===== src/rtl/reg_pipe_wb.sv =====
// reg_pipe_wb
//   Elastic valid/ready pipeline register between execute/memory and
//   write-back. It carries the WB payload: destination register, PC, memory
//   read data, ALU result, WB mux select and register-file write enable.
//   SKID=1 adds a second (skid) entry so in_ready comes only from flops.
//   SKID=0 keeps a single entry and in_ready follows out_ready
//   combinationally.
//   FLUSH squashes every held entry on the next edge.
//   stall_cnt counts back-pressure cycles and saturates at all-ones.
//
// Ports
//   CLK, RESET (async, active-high), FLUSH (sync squash)
//   in_valid / in_ready  : upstream handshake
//   in_WC .. in_W_RB     : incoming payload
//   out_valid / out_ready: downstream handshake
//   out_WC .. out_W_RB   : registered payload (out_W_RB gated by out_valid)
//   stall_cnt            : saturating count of out_valid & !out_ready cycles
module reg_pipe_wb #(
  parameter int WC_W        = 4,
  parameter int ADDR_W      = 32,
  parameter int DATA_W      = 32,
  parameter int SKID        = 1,
  parameter int STALL_CNT_W = 16
) (
  input  logic                   CLK,
  input  logic                   RESET,
  input  logic                   FLUSH,
  input  logic                   in_valid,
  output logic                   in_ready,
  input  logic [WC_W-1:0]        in_WC,
  input  logic [ADDR_W-1:0]      in_PC,
  input  logic [DATA_W-1:0]      in_PR,
  input  logic [DATA_W-1:0]      in_alu_res,
  input  logic [1:0]             in_S_MXRB,
  input  logic                   in_W_RB,
  output logic                   out_valid,
  input  logic                   out_ready,
  output logic [WC_W-1:0]        out_WC,
  output logic [ADDR_W-1:0]      out_PC,
  output logic [DATA_W-1:0]      out_PR,
  output logic [DATA_W-1:0]      out_alu_res,
  output logic [1:0]             out_S_MXRB,
  output logic                   out_W_RB,
  output logic [STALL_CNT_W-1:0] stall_cnt
);

  localparam int PW = WC_W + ADDR_W + 2 * DATA_W + 3;

  typedef enum logic [1:0] {
    EMPTY = 2'd0,
    ONE   = 2'd1,
    TWO   = 2'd2
  } state_t;

  state_t          state;
  logic [PW-1:0]   in_data;
  logic [PW-1:0]   main_data;
  logic [PW-1:0]   skid_data;
  logic            started;
  logic            stored_w_rb;
  logic            accept;
  logic            take;

  assign in_data = {in_WC, in_PC, in_PR, in_alu_res, in_S_MXRB, in_W_RB};

  assign out_valid = (state != EMPTY);
  assign {out_WC, out_PC, out_PR, out_alu_res, out_S_MXRB, stored_w_rb} = main_data;
  // A bubble must never write the register file, whatever the payload holds.
  assign out_W_RB  = stored_w_rb & out_valid;

  assign accept = in_valid & in_ready;
  assign take   = out_valid & out_ready;

  // 'started' keeps in_ready low during reset and until the first edge after.
  generate
    if (SKID != 0) begin : g_skid
      assign in_ready = started & (state != TWO);
    end else begin : g_noskid
      assign in_ready = started & ((state == EMPTY) | out_ready);
    end
  endgenerate

  // Occupancy FSM and payload registers. Payload moves only on a transfer.
  // With SKID=0 an accept in ONE implies a take, so the skid branch is
  // unreachable and TWO is never entered.
  always_ff @(posedge CLK or posedge RESET) begin
    if (RESET) begin
      state     <= EMPTY;
      main_data <= {PW{1'b0}};
      skid_data <= {PW{1'b0}};
      started   <= 1'b0;
    end else begin
      started <= 1'b1;
      if (FLUSH) begin
        state <= EMPTY;
      end else begin
        case (state)
          EMPTY: begin
            if (accept) begin
              main_data <= in_data;
              state     <= ONE;
            end
          end
          ONE: begin
            if (accept && take) begin
              main_data <= in_data;
            end else if (accept) begin
              skid_data <= in_data;
              state     <= TWO;
            end else if (take) begin
              state <= EMPTY;
            end
          end
          TWO: begin
            if (take) begin
              main_data <= skid_data;
              state     <= ONE;
            end
          end
          default: begin
            state <= EMPTY;
          end
        endcase
      end
    end
  end

  // Saturating back-pressure counter; only RESET clears it.
  always_ff @(posedge CLK or posedge RESET) begin
    if (RESET) begin
      stall_cnt <= {STALL_CNT_W{1'b0}};
    end else if (out_valid && !out_ready && !FLUSH && !(&stall_cnt)) begin
      stall_cnt <= stall_cnt + {{(STALL_CNT_W-1){1'b0}}, 1'b1};
    end else begin
      stall_cnt <= stall_cnt;
    end
  end

endmodule


===== config.mk =====
export PLATFORM = ihp-sg13g2
export DESIGN_NAME = reg_pipe_wb
export DESIGN_NICKNAME = d
export VERILOG_FILES = /design/src/rtl/reg_pipe_wb.sv
export SDC_FILE = /design/constraint.sdc
export NUM_CORES = 1
export LEC_CHECK = 0
export ABC_AREA = 1
export BUFFER_PORTS_ARGS = -buffer_cell sg13g2_buf_2
export CAP_MARGIN = 25
export CORE_ASPECT_RATIO = 1.25
export CORE_MARGIN = 20
export CORE_UTILIZATION = 35
export DETAILED_ROUTE_END_ITERATION = 10
export SYNTH_ARGS = -nofsm -noshare
export SYNTH_HDL_FRONTEND = slang
export SYNTH_SLANG_ARGS = --single-unit

===== constraint.sdc =====
create_clock -name CLK -period 4.9 [get_ports CLK]
set_clock_uncertainty 0.2 [all_clocks]
set_input_delay 0.98 -clock CLK [delete_from_list [all_inputs] [get_ports CLK]]
set_output_delay 0.98 -clock CLK [all_outputs]
set_load 0.02 [all_outputs]

===== ihp-sg13g2_excerpts/config.mk =====
# Excerpt of ihp-sg13g2/config.mk
# The design's config.mk overrides what is set with ?=.
export DONT_USE_CELLS += \
sg13g2_lgcp_1 \
sg13g2_sighold \
sg13g2_slgcp_1 \
sg13g2_dfrbp_2
export CORE_MARGIN ?= 17.5
export PLACE_DENSITY ?= 0.65
export MIN_ROUTING_LAYER    ?= Metal2
export MAX_ROUTING_LAYER    ?= Metal5

===== ihp-sg13g2_excerpts/tech.lef =====
# Excerpt of ihp-sg13g2/lef/sg13g2_tech.lef
LAYER Metal2
  TYPE ROUTING ;
  DIRECTION VERTICAL ;
  PITCH 0.48 ;
  WIDTH 0.20 ;
END Metal2
LAYER Metal3
  TYPE ROUTING ;
  DIRECTION HORIZONTAL ;
  PITCH 0.42 ;
  WIDTH 0.20 ;
END Metal3
LAYER Metal4
  TYPE ROUTING ;
  DIRECTION VERTICAL ;
  PITCH 0.48 ;
  WIDTH 0.20 ;
END Metal4
LAYER Metal5
  TYPE ROUTING ;
  DIRECTION HORIZONTAL ;
  PITCH 0.42 ;
  WIDTH 0.20 ;
END Metal5
# Excerpt of ihp-sg13g2/lef/sg13g2_stdcell.lef
SITE CoreSite
  CLASS CORE ;
  SIZE 0.48 BY 3.78 ;
END CoreSite

===== ihp-sg13g2_excerpts/setRC.tcl =====
# Excerpt of ihp-sg13g2/setRC.tcl
# Resistance in kohm and capacitance in pF, per um of wire. Final timing uses extracted values instead.
set_layer_rc -layer Metal2 -resistance 2.53519E-03 -capacitance 1.69121E-04
set_layer_rc -layer Metal3 -resistance 1.54329E-03 -capacitance 1.82832E-04
set_layer_rc -layer Metal4 -resistance 6.31424E-04 -capacitance 1.66454E-04
set_layer_rc -layer Metal5 -resistance 6.84051E-04 -capacitance 8.57431E-05
set_wire_rc -signal -resistance 2.07259E-03 -capacitance 1.73072E-04
set_wire_rc -clock -resistance 2.48603E-03 -capacitance 1.44812E-04

===== ihp-sg13g2_excerpts/cells.lib =====
/* Excerpt of the cell library that the flow read, with its values unchanged. It holds, for a
   selection of cell families, the type with the most instances after synthesis of run 1. Some cells
   of the worst setup path after synthesis of run 1 are included. Delay tables are given for some
   arcs of that path, cut to the rows and columns near its slews and loads. Further tables are
   examples, with their first few index points only. Everything else is left out. */
/* ihp-sg13g2/lib/sg13g2_stdcell_typ_1p20V_25C.lib */
library (sg13g2_stdcell_typ_1p20V_25C) {
  delay_model : table_lookup;
  capacitive_load_unit (1,pf);
  leakage_power_unit : "1pW";
  time_unit : "1ns";
  voltage_unit : "1V";
  input_threshold_pct_fall : 50;
  input_threshold_pct_rise : 50;
  nom_temperature : 25;
  nom_voltage : 1.2;
  output_threshold_pct_fall : 50;
  output_threshold_pct_rise : 50;
  slew_lower_threshold_pct_fall : 20;
  slew_lower_threshold_pct_rise : 20;
  slew_upper_threshold_pct_fall : 80;
  slew_upper_threshold_pct_rise : 80;
  operating_conditions (sg13g2_stdcell_typ_1p20V_25C) {
    process : 1;
    temperature : 25;
    voltage : 1.2;
  }
  power_lut_template (POWER_7x7ds1) {
    variable_1 : input_transition_time;
    variable_2 : total_output_net_capacitance;
  }
  lu_table_template (TIMING_DELAY_7x7ds1) {
    variable_1 : input_net_transition;
    variable_2 : total_output_net_capacitance;
  }
  power_lut_template (passive_POWER_7x1ds1) {
    variable_1 : input_transition_time;
  }
  cell (sg13g2_a21oi_1) {
    area : 9.072;
    cell_leakage_power : 114.477;
    pin (Y) {
      direction : "output";
      function : "!((A1*A2)+B1)";
      max_capacitance : 0.3;
      internal_power () {
        related_pin : "B1";
        rise_power (POWER_7x7ds1) {
          index_1 ("0.0186, 0.0966, 0.174");
          index_2 ("0.001, 0.0234");
          values ( \
            "0.00220478, 0.00264468", \
            "0.00214634, 0.00240001", \
            "0.00229774, 0.00232475" \
          );
        }
      }
    }
    pin (A1) {
      direction : "input";
      capacitance : 0.00301392;
    }
    pin (A2) {
      direction : "input";
      capacitance : 0.00304949;
    }
    pin (B1) {
      direction : "input";
      capacitance : 0.00287829;
    }
  }
  cell (sg13g2_and2_1) {
    area : 9.072;
    pin (X) {
      direction : "output";
      function : "(A*B)";
      max_capacitance : 0.3;
      timing () {
        related_pin : "A";
        timing_sense : positive_unate;
        timing_type : combinational;
        cell_rise (TIMING_DELAY_7x7ds1) {
          index_1 ("0.0186, 0.0966");
          index_2 ("0.001, 0.0234");
          values ( \
            "0.0662975, 0.135082", \
            "0.0984872, 0.168245" \
          );
        }
      }
    }
    pin (A) {
      direction : "input";
      capacitance : 0.00254256;
    }
    pin (B) {
      direction : "input";
      capacitance : 0.00253612;
    }
  }
  cell (sg13g2_buf_1) {
    area : 7.2576;
    cell_leakage_power : 110.317;
    pin (X) {
      direction : "output";
      function : "A";
      max_capacitance : 0.3;
    }
    pin (A) {
      direction : "input";
      capacitance : 0.00226339;
    }
  }
  cell (sg13g2_buf_2) {
    area : 9.072;
    pin (X) {
      direction : "output";
      function : "A";
      max_capacitance : 0.6;
      timing () {
        related_pin : "A";
        timing_sense : positive_unate;
        timing_type : combinational;
        cell_rise (TIMING_DELAY_7x7ds1) {
          index_1 ("0.0186, 0.0966");
          index_2 ("0.001, 0.0468");
          values ( \
            "0.0560683, 0.126202", \
            "0.0935084, 0.164723" \
          );
        }
      }
    }
    pin (A) {
      direction : "input";
      capacitance : 0.00261926;
    }
  }
  cell (sg13g2_dfrbpq_1) {
    area : 48.9888;
    cell_leakage_power : 510.516;
    pin (Q) {
      direction : "output";
      function : "IQ";
      max_capacitance : 0.3;
    }
    pin (CLK) {
      direction : "input";
      capacitance : 0.00276968;
      internal_power () {
        rise_power (passive_POWER_7x1ds1) {
          index_1 ("0.0186, 0.0966");
          values ( \
            "0.0110468, 0.0106605" \
          );
        }
      }
    }
    pin (D) {
      direction : "input";
      capacitance : 0.00141962;
    }
    pin (RESET_B) {
      direction : "input";
      capacitance : 0.00508666;
    }
    ff (IQ,IQN) {
      clear : "RESET_B'";
      clocked_on : "CLK";
      next_state : "D";
    }
  }
  cell (sg13g2_inv_1) {
    area : 5.4432;
    cell_leakage_power : 63.0032;
    pin (Y) {
      direction : "output";
      function : "!(A)";
      max_capacitance : 0.3;
      timing () {
        related_pin : "A";
        timing_sense : negative_unate;
        timing_type : combinational;
        cell_rise (TIMING_DELAY_7x7ds1) {
          index_1 ("0.0186, 0.0966");
          index_2 ("0.001, 0.0234, 0.039");
          values ( \
            "0.0205647, 0.0848969, 0.128137", \
            "0.0398334, 0.127379, 0.172342" \
          );
        }
      }
    }
    pin (A) {
      direction : "input";
      capacitance : 0.00286745;
    }
  }
  cell (sg13g2_nand2_1) {
    area : 7.2576;
    pin (Y) {
      direction : "output";
      function : "!(A*B)";
      max_capacitance : 0.3;
      timing () {
        related_pin : "B";
        timing_sense : negative_unate;
        timing_type : combinational;
        cell_fall (TIMING_DELAY_7x7ds1) {
          index_1 ("0.0186, 0.0966, 0.174");
          index_2 ("0.001, 0.0234");
          values ( \
            "0.0350609, 0.128175", \
            "0.0596944, 0.16506", \
            "0.0739712, 0.196359" \
          );
        }
      }
    }
    pin (A) {
      direction : "input";
      capacitance : 0.00288593;
    }
    pin (B) {
      direction : "input";
      capacitance : 0.00297812;
    }
  }
  cell (sg13g2_nor2_1) {
    area : 7.2576;
    cell_leakage_power : 82.9235;
    pin (Y) {
      direction : "output";
      function : "!(A+B)";
      max_capacitance : 0.3;
      timing () {
        related_pin : "B";
        timing_sense : negative_unate;
        timing_type : combinational;
        cell_fall (TIMING_DELAY_7x7ds1) {
          index_1 ("0.0186, 0.0966, 0.174");
          index_2 ("0.001, 0.0234");
          values ( \
            "0.0219387, 0.0737406", \
            "0.0431965, 0.119781", \
            "0.0545436, 0.154157" \
          );
        }
      }
    }
    pin (A) {
      direction : "input";
      capacitance : 0.00304068;
    }
    pin (B) {
      direction : "input";
      capacitance : 0.00291906;
    }
  }
  cell (sg13g2_o21ai_1) {
    area : 9.072;
    pin (Y) {
      direction : "output";
      function : "!((A1+A2)*B1)";
      max_capacitance : 0.3;
      timing () {
        related_pin : "A2";
        timing_sense : negative_unate;
        timing_type : combinational;
        cell_rise (TIMING_DELAY_7x7ds1) {
          index_1 ("0.0186, 0.0966");
          index_2 ("0.001, 0.0234");
          values ( \
            "0.0584838, 0.216364", \
            "0.0878974, 0.251992" \
          );
        }
      }
    }
    pin (A1) {
      direction : "input";
      capacitance : 0.00337155;
    }
    pin (A2) {
      direction : "input";
      capacitance : 0.0033406;
    }
    pin (B1) {
      direction : "input";
      capacitance : 0.00320963;
    }
  }
}

# [After elaboration in Yosys (flattened, before gate mapping)]
# Index checks and enable logic that the tools add are counted.
[word_totals] ff_bits=225 output_inout_bits=121
[op_classes] n_addsub=1 eq_ne=10 n_mux=11 bitwise_logic=6 reduce_logical=14
[op_table] operator="two-way mux 103 bit" n=3
[op_table] operator="one-hot mux 103 bit (3 select lines)" n=1
[op_table] operator="adder 16 x 1 -> 16 bit, second input constant" n=1
[op_table] operator="AND reduction 16 bit" n=1
[op_table] operator="two-way mux 2 bit" n=6
[op_table] operator="inequality test 3 bit, second input constant" n=3
[op_table] operator="inequality test 2 bit, second input constant" n=4
[op_table] operator="AND reduction 4 bit" n=2
[op_table] operator="one-hot mux 2 bit (3 select lines)" n=1
[op_table] operator="AND reduction 5 bit" n=1
[op_table] operator="AND 1 bit" n=4
[op_table] operator="logical AND 1 bit" n=4
[op_table] operator="inequality test 4 bit, second input constant" n=1
[op_table] operator="logical NOT 1 bit" n=3
[op_table] operator="nonzero test 3 bit" n=1
[op_table] operator="== test 2 x 1 -> 1 bit, second input constant" n=1
[op_table] operator="== test 2 bit, second input constant" n=1
[op_table] operator="logical NOT 2 bit" n=1
[op_table] operator="inverter 1 bit" n=2
[op_table] operator="nonzero test 2 bit" n=1

# [Logic depth before layout (Yosys ltp)]
# Gate-level depths: netlist of run 1.
[depth] depth_word=7 depth_mapped=14 mapped_depth_nobuf=11

# [Worst setup path after synthesis of run 1]
# No wires, ideal clock.
[synth_path] path_kind="input to register" startpoint="input port in_valid" endpoint="register main_data[1]" setup_ns=0.123 t_arrival_ns=1.746 required_time_ns=4.577 slack_ns=2.831 path_stages=10 path_cell_list="nand2_1 > inv_1 > nand2b_1 > o21ai_1 > and2_1 > buf_2 > buf_4 > buf_2 > nor2_1 > a21oi_1"
[synth_between] elab_chain_len=4
[synth_lines] element="from (decl)" line_no="28" rtl="input logic in_valid,"
[synth_lines] element="AND 1 bit *" line_no="71" rtl="assign accept = in_valid & in_ready;"
[synth_lines] element="logical AND 1 bit" line_no="105" rtl="if (accept && take) begin"
[synth_lines] element="inequality test 2 bit (no source line)"
[synth_lines] element="AND reduction 5 bit (no source line) *"
[synth_lines] element="to (signal assigned)" line_no="100" rtl="main_data <= in_data;"
[synth_lines] element="to (signal assigned)" line_no="106" rtl="main_data <= in_data;"
[synth_lines] element="to (signal assigned)" line_no="116" rtl="main_data <= skid_data;"
[synth_lines] element="to (decl)" line_no="57" rtl="logic [PW-1:0] main_data;"
# Every way passes the cells marked *; elsewhere a longest branch is shown, timed or not.
# A chain may end at the register's enable or synchronous reset.

# [Worst setup path after layout of run 1]
[layout_path] startpoint="input port in_valid" endpoint="register main_data[15]"
# Same word-level chain as after synthesis.

# [The excerpt's cells in the synthesized netlist of run 1]
[synth_cell_usage] cell_type="dfrbpq_1" n=225 total_area_um2=11022.5
[synth_cell_usage] cell_type="nor2_1" n=214 total_area_um2=1553.1
[synth_cell_usage] cell_type="a21oi_1" n=206 total_area_um2=1868.8
[synth_cell_usage] cell_type="buf_1" n=153 total_area_um2=1110.4
[synth_cell_usage] cell_type="inv_1" n=120 total_area_um2=653.2
[synth_cell_usage] cell_type="nand2_1" n=117 total_area_um2=849.1
[synth_cell_usage] cell_type="o21ai_1" n=111 total_area_um2=1007.0
[synth_cell_usage] cell_type="buf_2" n=17 total_area_um2=154.2
[synth_cell_usage] cell_type="and2_1" n=2 total_area_um2=18.1
[synth_cell_usage] cell_type="other types (16)" n=45 total_area_um2=515.3
[synth_cell_usage] cell_type="all cells" n=1210 total_area_um2=18751.8

# [Worst setup path after synthesis of run 1, arc by arc]
# No wires, ideal clock.
[synth_launch] path_kind="input to register" port_arrival_ns=0.9800
[synth_arcs] cell_type="nand2_1" arc="B->Y" edge_in_out="rise->fall" in_slew_ns=0.0000 fanout=2 load_pF=0.0058 cell_delay_ns=0.0484
[synth_arcs] cell_type="inv_1" arc="A->Y" edge_in_out="fall->rise" in_slew_ns=0.0760 fanout=3 load_pF=0.0096 cell_delay_ns=0.0659
[synth_arcs] cell_type="nand2b_1" arc="B->Y" edge_in_out="rise->fall" in_slew_ns=0.0567 fanout=2 load_pF=0.0063 cell_delay_ns=0.0729
[synth_arcs] cell_type="o21ai_1" arc="A2->Y" edge_in_out="fall->rise" in_slew_ns=0.0539 fanout=1 load_pF=0.0025 cell_delay_ns=0.0829
[synth_arcs] cell_type="and2_1" arc="A->X" edge_in_out="rise->rise" in_slew_ns=0.0672 fanout=1 load_pF=0.0027 cell_delay_ns=0.0915
[synth_arcs] cell_type="buf_2" arc="A->X" edge_in_out="rise->rise" in_slew_ns=0.0267 fanout=8 load_pF=0.0203 cell_delay_ns=0.0895
[synth_arcs] cell_type="buf_4" arc="A->X" edge_in_out="rise->rise" in_slew_ns=0.0527 fanout=10 load_pF=0.0266 cell_delay_ns=0.1102
[synth_arcs] cell_type="buf_2" arc="A->X" edge_in_out="rise->rise" in_slew_ns=0.0446 fanout=10 load_pF=0.0299 cell_delay_ns=0.1131
[synth_arcs] cell_type="nor2_1" arc="B->Y" edge_in_out="rise->fall" in_slew_ns=0.0718 fanout=1 load_pF=0.0028 cell_delay_ns=0.0420
[synth_arcs] cell_type="a21oi_1" arc="B1->Y" edge_in_out="fall->rise" in_slew_ns=0.0269 fanout=1 load_pF=0.0014 cell_delay_ns=0.0496
[synth_path_end] t_arrival_ns=1.7460 required_time_ns=4.5772 slack_ns=2.8312

==> results of run 1 <==
-- registers in the layout, indices dropped and copies added (netlist names) --
name       flops
main_data    103
started        1
stall_cnt     16
state          2
skid_data    103
-- metal layers --
metal | global-route usage | vias up
Metal3 | 0.103 | 60
Metal5 | 0 | -
Metal1 | - | 4404
Metal2 | 0.158 | 3585
Metal4 | 0 | 0
-- cell type report --
type | instances | area share
Tie cell | 1 | 0.000326
Inverter | 121 | 0.0298
Timing Repair Buffer | 366 | 0.138
Clock inverter | 1 | 0.000245
Clock buffer | 42 | 0.0768
Sequential cell | 225 | 0.495
Multi-Input combinational cell | 691 | 0.259
-- cells in the mapped netlist --
master	number
o21ai_1	111
inv_2	1
nor2_2	1
nor3_2	2
xor2_1	2
nand2_2	3
buf_2	17
buf_4	2
inv_1	120
nand3_1	9
nor3_1	3
nor2_1	214
nor2b_1	1
and2_1	2
a21oi_1	206
tiehi	1
nor4_1	2
a21o_1	1
buf_1	153
nand2_1	117
nand4_1	2
a22oi_1	1
dfrbpq_1	225
nand2b_1	4
xnor2_1	10
-- power groups by stage --
| stage | Clock, mW | Sequential [mW] | Combinational [mW] |
|---|---|---|---|
| after global placement | 0 | 3.77 | 1.20 |
| after detailed placement | 0 | 3.78 | 1.22 |
| after global routing | 1.75 | 3.81 | 1.34 |
| final | 1.66 | 3.76 | 1.20 |
| after floorplan | 0 | 3.71 | 0.878 |
| after CTS | 1.68 | 3.77 | 1.22 |
-- worst max-delay path by stage --
stage	slack, ns	cells past startpoint	from	to
finish	2.28	13	in_valid	main_data[15]
global route	2.08	13	state[1]	main_data[94]
CTS	2.30	13	in_valid	main_data[94]
detailed placement	1.97	13	in_valid	main_data[14]
global placement	2.00	13	in_valid	main_data[2]
floorplan	1.58	1	RESET	main_data[0]
-- kinds of logic after synthesis --
logic type | synth area share
flip-flops | 0.588
XOR/XNOR | 0.00929
AO/OA/AOI/OAI | 0.155
other | 0.000387
buffers and inverters | 0.104
AND/OR/NAND/NOR | 0.144
-- tightest hold or removal path: cells and delay by family (launching register included) --
kind               cells  cell delay [ns]
DFF                    1             0.17
AOI/OAI and AO/OA      1             0.04
and+or+nand+nor        1             0.04
-- cell usage in the layout (no fill, tap or decap), types with 4 or more instances in the layout --
cell type    n
a21oi_1    206
buf_1      136
buf_16      33
buf_2      230
buf_8        9
dfrbpq_1   225
inv_1      120
nand2_1    117
nand2b_1     4
nand3_1      9
nor2_1     214
o21ai_1    111
xnor2_1     10
-- per-stage QoR --
step	power [mW]	hold WS (ns)
final	6.62	0.0861
after global routing	6.90	0.0974
after CTS	6.67	0.0895
after detailed placement	5.00	0.0808
after global placement	4.97	0.0779
after floorplan	4.58	0.0680
==> results.yml, run 1 <==
power:
  p_int_mw: 5.10
  switching_power_mw: 1.52
  powerDensity_nw_per_um2: 298
  comb_power_share: 0.182
  power_frac_seq: 0.567
  p_leak_nw: 2010
  ir_drop_uv: 2670
  swShare: 0.229
  pwr-share-clk: 0.251
sta:
  hold_viol: 0
  timing.final.ws_setup_ns: 2.28
  rsz0062_at_grt: "false"
  slew_headroom: 0.746
  fin_crit_sh: 0.535
  drv_fanout: 0
  period_minus_slack_ns: 2.62
  finalSetupTns_ns: 0
  slew_violations: 0
  tightest_slew_ns: 0.637
  setup_viol: 0
  timing.fmax_mhz: 381
place:
  place_ws_ns: 1.97
  io_buffer_count: 228
  dp_hpwl_um: 28800
  gp_congestion: 0.535
  placed_area_sq_um: 20500
  placed_cells: 1404
synthesis:
  syn_inst: 1210
  synth-seq-area-share: 0.588
  ys_types: 25
  synthesis.area_sq_um: 18800
  yosysTopAreaCell: "dfrbpq_1"
  yosysTopAreaCellShare: 0.588
  synth_area_leaders: "dfrbpq_1, a21oi_1, nor2_1"
  yosysWarnings: 1
  syn_nets: 1318
  synth.avg_cell_area_sq_um: 15.5
  synth-seq-cells: 225
routing:
  drt-wirelength-per-cell_um: 24.8
  vias: 8049
  drt-metal2-wl_um: 19700
  vias_per_cell: 5.56
  drt_iter0_drc: 313
  ant_nets: 0
  drc_errors: 0
  first_pass_iters: 4
  top_layer: "Metal4"
  postRouteWirelength_um: 35900
  wl_metal3_um: 16000
  wl_metal4_um: 265
die:
  core_area_sq_um: 52300
  rows: 67
  nWellTaps: 0
  die-area_sq_um: 73800
  die_y_um: 299
  io_pins: 229
  initial_core_util: 0.359
  die_w_um: 247
final_layout:
  layout-drive-gt1-share: 0.194
  fin_area_sq_um: 22200
  n_fill_cell: 3179
  seqCellArea_sq_um: 11000
  num_antenna_cells: 0
  multi_input_area_sq_um: 5770
  stdcell_count: 1447
  area_delta_synth_final_pct: 18.6
  final_core_util: 0.426
  fin_nets: 1552
min_path:
  hold-path-endpoint: "skid_data[0]"
  hp-start: "skid_data[0]"
  hp-class: "reg -> reg"
  worstHoldPathCells: 2
worst_setup_path:
  critical_path_buf_inv_count: 7
  worst_path_largest_cell_delay_ns: 0.23
  reg2reg_from: "state[1]"
  worstPathArrival_ns: 2.59
  crit_path_top_delay_cell: "and2_1"
  crit_path_end_kind: "flop"
  cp_cell_sequence: "buf_2 > nand2_1 > inv_1 > nand2b_1 > o21ai_1 > and2_1 > buf_1 > buf_1 > buf_1 > buf_1 > buf_1 > nor2_1 > a21oi_1"
  cp_max_fo: 8
  reg2reg_to: "main_data[91]"
  startpoint_type: "input pin"
  crit_family: "buffers and inverters"
  critPathKind: "in -> reg"
  r2r_slack_ns: 2.37
  cp_common_cell: "buf_1"
  r2r_cells: 13
  critical_path_required_ns: 4.87
global_routing:
  grt_first_pass_wirelength_um: 55800
  overflow: 0
  antenna_found_initial: 0
  grt_start_max_net_pins: 9
  grt_use_total: 0.0637
  grt_pass1_vias: 8464
clock_tree:
  cts_resized: 0
  postCtsSetupBuffers: 0
  root_buffer: "buf_8"
  clk_latency_ns: 0.30
  cts.sinks: 225
  hold_buffers: 0
  cts_inserted_buffers: 38
  clkTransAtPathRegs_ns: 0.02
  cts_max_path_buffers: 3
  cts_htree_levels: 3
  cts_tree: "done"
flow_run:
  drv_cap: 0
run_status:
  status: "completed"
(Power assumes the default switching activity.)
==> run 2, diff against run 1 <==
--- a/config.mk
+++ b/config.mk
@@ -5,7 +5,7 @@
 export SDC_FILE = /design/constraint.sdc
 export NUM_CORES = 1
 export LEC_CHECK = 0
-export ABC_AREA = 1
+export ABC_AREA = 0
 export BUFFER_PORTS_ARGS = -buffer_cell sg13g2_buf_2
 export CAP_MARGIN = 25
 export CORE_ASPECT_RATIO = 1.25
==> constraint.sdc (replaced) <==
create_clock -name CLK -period 2.5 [get_ports CLK]
set_clock_uncertainty 0.2 [all_clocks]
set_input_delay 0.5 -clock CLK [delete_from_list [all_inputs] [get_ports CLK]]
set_output_delay 0.5 -clock CLK [all_outputs]
set_load 0.02 [all_outputs]
==> run 2 against run 1 <==
  * Die area is 1.4% higher
  * Combinational power is 9% higher
  * Via count is 26% lower
  * Flip-flop and latch count stayed put
  * Final area is 0.73% lower
  * Sequential power is 63% higher
  * Hold slack better by 0.012 ns
  * Critical path type is now reg -> out
  * Count of clock-buffer cells in the layout stayed put
==> results.yml, run 2 <==
worst_setup_path:
  crit_family: "simple AND/OR/NAND/NOR gates"
  cp.depth: 4
  worstPathArrival_ns: 1.14
  critical_path_required_ns: 1.80
  cp_max_fo: 8
  reg2reg_to: "main_data[81]"
  startpoint_type: "flop"
  crit_path_top_delay_cell: "nand2_1"
  critPathKind: "reg -> out"
  crit_path_end_kind: "output pin"
  startpoint: "state[0]"
  reg2reg_from: "state[0]"
  cp_cell_sequence: "inv_1 > nand2_1 > and2_1 > buf_2"
  crit_end: "in_ready"
  r2r_slack_ns: 0.67
  worst_path_largest_cell_delay_ns: 0.33
  r2r_cells: 7
  critical_path_buf_inv_count: 2
sta:
  rsz0062_at_grt: "false"
  drv_fanout: 0
  slew_headroom: 0.846
  slew_violations: 0
  timing.fmax_mhz: 542
  setup_viol: 0
  fin_crit_sh: 0.738
  hold_viol: 0
  finalSetupTns_ns: 0
  timing.final.ws_setup_ns: 0.656
  period_minus_slack_ns: 1.84
  tightest_slew_ns: 0.386
synthesis:
  synth.top_cells.by_count: "mux2_1, dfrbpq_1, buf_1, buf_2"
  yosysTopAreaCell: "dfrbpq_1"
  synth.avg_cell_area_sq_um: 25.1
  ys_types: 29
  synth_area_leaders: "dfrbpq_1, mux2_1, buf_1"
  synth-seq-cells: 225
  syn_inst: 760
  yosysTopAreaCellShare: 0.578
  synthesis.area_sq_um: 19100
  yosysMostFrequentCell: "mux2_1"
  yosysWarnings: 1
  synthFlopType: "dfrbpq_1"
  syn_nets: 868
  synth-seq-area-share: 0.578
power:
  powerDensity_nw_per_um2: 484
  p_leak_nw: 2140
  ir_drop_uv: 6290
routing:
  postRouteWirelength_um: 34800
  drc_errors: 0
  vias: 5961
  ant_nets: 0
  drt_iter0_drc: 191
  first_pass_iters: 4
  vias_per_cell: 6.03
  drt-wirelength-per-cell_um: 35.2
global_routing:
  grt_first_pass_wirelength_um: 51100
  grt_use_total: 0.0607
  overflow: 0
  antenna_found_initial: 0
  grt_pass1_vias: 6720
  grt_start_max_net_pins: 9
clock_tree:
  cts_resized: 0
  clk_latency_ns: 0.29
  cts_tree: "done"
  cts_htree_levels: 3
  cts_inserted_buffers: 38
  clkTransAtPathRegs_ns: 0.03
  cts_max_path_buffers: 3
  postCtsSetupBuffers: 0
  hold_buffers: 0
  cts.sinks: 225
  root_buffer: "buf_8"
die:
  initial_core_util: 0.356
  die_w_um: 249
  die-area_sq_um: 74800
  io_pins: 229
  nWellTaps: 0
  rows: 68
  core_area_sq_um: 53500
  die_y_um: 301
place:
  gp_congestion: 0.535
  place_ws_ns: 0.448
  placed_cells: 945
  io_buffer_count: 228
  dp_hpwl_um: 27400
final_layout:
  area_delta_synth_final_pct: 15.9
  fin_nets: 1093
  final_common_cell: "mux2_1"
  reg_top3: "main_data: 103 flops, skid_data: 103 flops, stall_cnt: 16 flops"
  layout-drive-gt1-share: 0.295
  stdcell_count: 989
  layout_common_cells: "mux2_1, buf_2, dfrbpq_1"
  final_core_util: 0.412
run_status:
  status: "completed"
flow_run:
  drv_cap: 0
min_path:
  hp-class: "reg -> reg"
  hp-start: "stall_cnt[9]"
## run 2: through the flow
step | hold slack [ns] | power [mW] | instance area (sq um)
floorplan | 0.0967 | 7.05 | 19100
global placement | 0.0879 | 7.47 | 20400
detailed placement | 0.0862 | 7.49 | 20400
CTS | 0.0979 | 10.8 | 22100
global route | 0.117 | 11.0 | 22100
finish | 0.0977 | 10.7 | 22100
## run 2: area by class of cell
cell class / instances / area [sq um]
inverters: 5 / 32.7
tie cells: 1 / 7.26
fillers: 3092 / 31500
repair buffers: 331 / 2890
multi-input cells: 383 / 6410
diodes: 1 / 5.44
clock buffers: 42 / 1710
clock inverters: 1 / 5.44
flip-flops and latches: 225 / 11000
## run 2: worst reg2reg max path: stages (launching register included)
cell and delay (ns):
dfrbpq_1 0.20, inv_1 0.07, nand2_1 0.23, buf_4 0.24, buf_1 0.24, buf_1 0.22, mux2_1 0.20, mux2_1 0.11
## run 2: cell families (layout without fill, tap and decap cells)
logic type / after synthesis / count (layout) / share of synthesized area
muxes: 314 / 314 / 0.299
and+or+nand+nor: 48 / 48 / 0.0243
DFF: 225 / 225 / 0.578
buffers and inverters: 151 / 379 / 0.0849
AOI/OAI and AO/OA: 13 / 13 / 0.00704
other: 1 / 2 / 0.000381
xor gates and xnor gates: 8 / 8 / 0.00609
## run 2: where the power goes
| part | total [mW] | switching, mW | internal [mW] |
|---|---|---|---|
| Combinational | 1.31 | 0.607 | 0.699 |
| Clock | 3.27 | 1.09 | 2.18 |
| Sequential | 6.11 | 0.271 | 5.84 |
| Total | 10.7 | 1.96 | 8.72 |
## run 2: worst min-delay path by stage
stage,endpoint,slack [ns],depth (start not counted)
2_1_floorplan,main_data[100],0.1,1
3_3_place_gp,stall_cnt[9],0.09,1
3_5_place_dp,stall_cnt[9],0.09,1
4_1_cts,stall_cnt[9],0.1,1
5_1_grt,stall_cnt[9],0.12,1
6_report,stall_cnt[9],0.1,1
## run 2: layer usage
layer	up-vias	wire, um	GRT usage
Metal1	3204	-	-
Metal2	2718	18800	0.148
Metal3	39	15800	0.0995
Metal4	0	160	0
Metal5	-	0	0
==> run 3, diff against run 2 <==
==> constraint.sdc (replaced) <==
create_clock -name CLK -period 1.8 [get_ports CLK]
set_clock_uncertainty 0.2 [all_clocks]
set_input_delay 0.36 -clock CLK [delete_from_list [all_inputs] [get_ports CLK]]
set_output_delay 0.36 -clock CLK [all_outputs]
set_load 0.02 [all_outputs]
==> run 3 against run 2 <==
  * Register-to-register slack worse by 0.59 ns
  * Critical path type is now reg -> reg
  * Global-route usage shrank 0.062 points
  * Worst setup slack lost 0.57 ns
  * Via count up 0.59%
  * Non-clock buffer count up 6
  * Critical path depth rose by 3
  * Flip-flop and latch count stayed put
  * Highest routed layer unchanged
  * Sequential share of layout area shrank 0.91 points
  * Clock power up 38%
  * Count of clock-buffer cells in the layout did not move
  * Utilization up 0.77 points
==> results.yml, run 3 (same netlist as run 2, synthesis figures left out) <==
global_routing:
  grt_use_total: 0.0600
  grt_pass1_vias: 6823
  grt_start_max_net_pins: 9
  overflow: 0
  grt_first_pass_wirelength_um: 51000
  antenna_found_initial: 0
power:
  ir_drop_uv: 8890
  power_frac_seq: 0.571
  power_mw: 14.9
  p_leak_nw: 2120
  powerDensity_nw_per_um2: 661
  switching_power_mw: 2.72
  comb_power_share: 0.125
  swShare: 0.183
  pwr-share-clk: 0.304
  p_int_mw: 12.1
place:
  gp_congestion: 0.532
  dp_hpwl_um: 27200
  io_buffer_count: 228
flow_run:
  drv_cap: 0
sta:
  hold_viol: 0
  timing.fmax_mhz: 582
  rsz0062_at_grt: "true"
  slew_headroom: 0.890
  setup_viol: 0
  fin_hold_ws_ns: 0.0695
  fin_crit_sh: 0.954
  drv_fanout: 0
  period_minus_slack_ns: 1.72
  tightest_slew_ns: 0.276
  slew_violations: 0
clock_tree:
  cts_htree_levels: 3
  clk_latency_ns: 0.29
  cts_max_path_buffers: 3
  postCtsSetupBuffers: 0
  cts_resized: 0
  cts_inserted_buffers: 38
  clkTransAtPathRegs_ns: 0.03
  root_buffer: "buf_8"
  cts.sinks: 225
  cts_tree: "done"
min_path:
  hp-class: "in -> reg"
  hold-path-endpoint: "skid_data[82]"
  hp-start: "in_PC[15]"
  worstHoldPathCells: 2
die:
  core_area_sq_um: 53500
  nWellTaps: 0
  rows: 68
  io_pins: 229
  initial_core_util: 0.356
  die_y_um: 301
  die_w_um: 249
  die-area_sq_um: 74800
worst_setup_path:
  reg2reg_from: "state[1]"
  crit_family: "buffers and inverters"
  reg2reg_to: "skid_data[62]"
  worst_path_largest_cell_delay_ns: 0.21
  crit_path_top_delay_cell: "nor4_1"
  cp_cell_sequence: "nand3b_1 > nor4_1 > buf_2 > buf_8 > buf_2 > buf_1 > mux2_1"
  critical_path_buf_inv_count: 4
  r2r_slack_ns: 0.08
  startpoint_type: "flop"
  crit_path_end_kind: "flop"
  worstPathArrival_ns: 1.68
  r2r_cells: 7
  critical_path_required_ns: 1.76
  cp_common_cell: "buf_2"
  critPathKind: "reg -> reg"
  cp_max_fo: 8
final_layout:
  n_fill_cell: 3096
  layout_common_cells: "mux2_1, buf_2, dfrbpq_1"
  fin_nets: 1099
  final_common_cell: "mux2_1"
  layout-drive-gt1-share: 0.326
  reg_top3: "main_data: 103 flops, skid_data: 103 flops, stall_cnt: 16 flops"
  area_delta_synth_final_pct: 18.0
  num_antenna_cells: 0
routing:
  first_pass_iters: 4
  drt_iter0_drc: 213
  drt-wirelength-per-cell_um: 34.7
  ant_nets: 0
  drc_errors: 0
  vias_per_cell: 6.03
  vias: 5996
  postRouteWirelength_um: 34500
run_status:
  status: "completed"
==> run 3: power by group through the flow <==
stage / Combinational, mW / Sequential, mW / Clock, mW
5_1_grt: 2.01 / 8.58 / 4.76
6_report: 1.86 / 8.49 / 4.52
3_5_place_dp: 1.89 / 8.53 / 0
2_1_floorplan: 1.37 / 8.42 / 0
4_1_cts: 1.89 / 8.50 / 4.59
3_3_place_gp: 1.87 / 8.54 / 0
==> run 3: final cells by class <==
type | count | area (sq um) | share of cell area
clock inverters | 1 | 5.44 | 0.000242
flip-flops and latches | 225 | 11000 | 0.490
multi-input cells | 383 | 6410 | 0.285
tie cells | 1 | 7.26 | 0.000323
inverters | 5 | 32.7 | 0.00145
clock buffers | 42 | 1710 | 0.0760
repair buffers | 337 | 3310 | 0.147
==> run 3: per-layer routing <==
layer	track usage	wire length [um]
Metal2	0.147	18300
Metal3	0.0979	15800
Metal4	0.000294	424
Metal5	0	0
==> run 3: through the flow <==
step | setup WS [ns] | instances | utilization | instance area, sq um | TNS [ns]
after floorplan | 0.0429 | 760 | - | 19100 | 0
after global placement | 0.0587 | 949 | 0.388 | 20800 | 0
after detailed placement | -0.102 | 950 | 0.388 | 20800 | -0.789
after CTS | 0.0372 | 993 | 0.420 | 22500 | 0
after global routing | -0.0613 | 994 | 0.420 | 22500 | -0.485
final | 0.0828 | 994 | 0.420 | 22500 | 0
==> run 3: worst max-delay path by stage <==
| stage | from | endpoint | slack [ns] | depth (start not counted) |
|---|---|---|---|---|
| 2_1_floorplan | RESET | main_data[0] | 0.04 | 1 |
| 3_3_place_gp | in_valid | skid_data[85] | 0.06 | 7 |
| 3_5_place_dp | in_valid | skid_data[62] | -0.10 | 8 |
| 4_1_cts | state[0] | in_ready | 0.04 | 5 |
| 5_1_grt | state[1] | skid_data[97] | -0.06 | 7 |
| 6_report | state[1] | skid_data[62] | 0.08 | 7 |
==> run 3: what timing repair did <==
| action | CTS | global route |
|---|---|---|
| hold endpoints to repair | 0 | 1 |
| endpoints found under the setup margin | 0 | 9 |
| hold buffers | 0 | 1 |
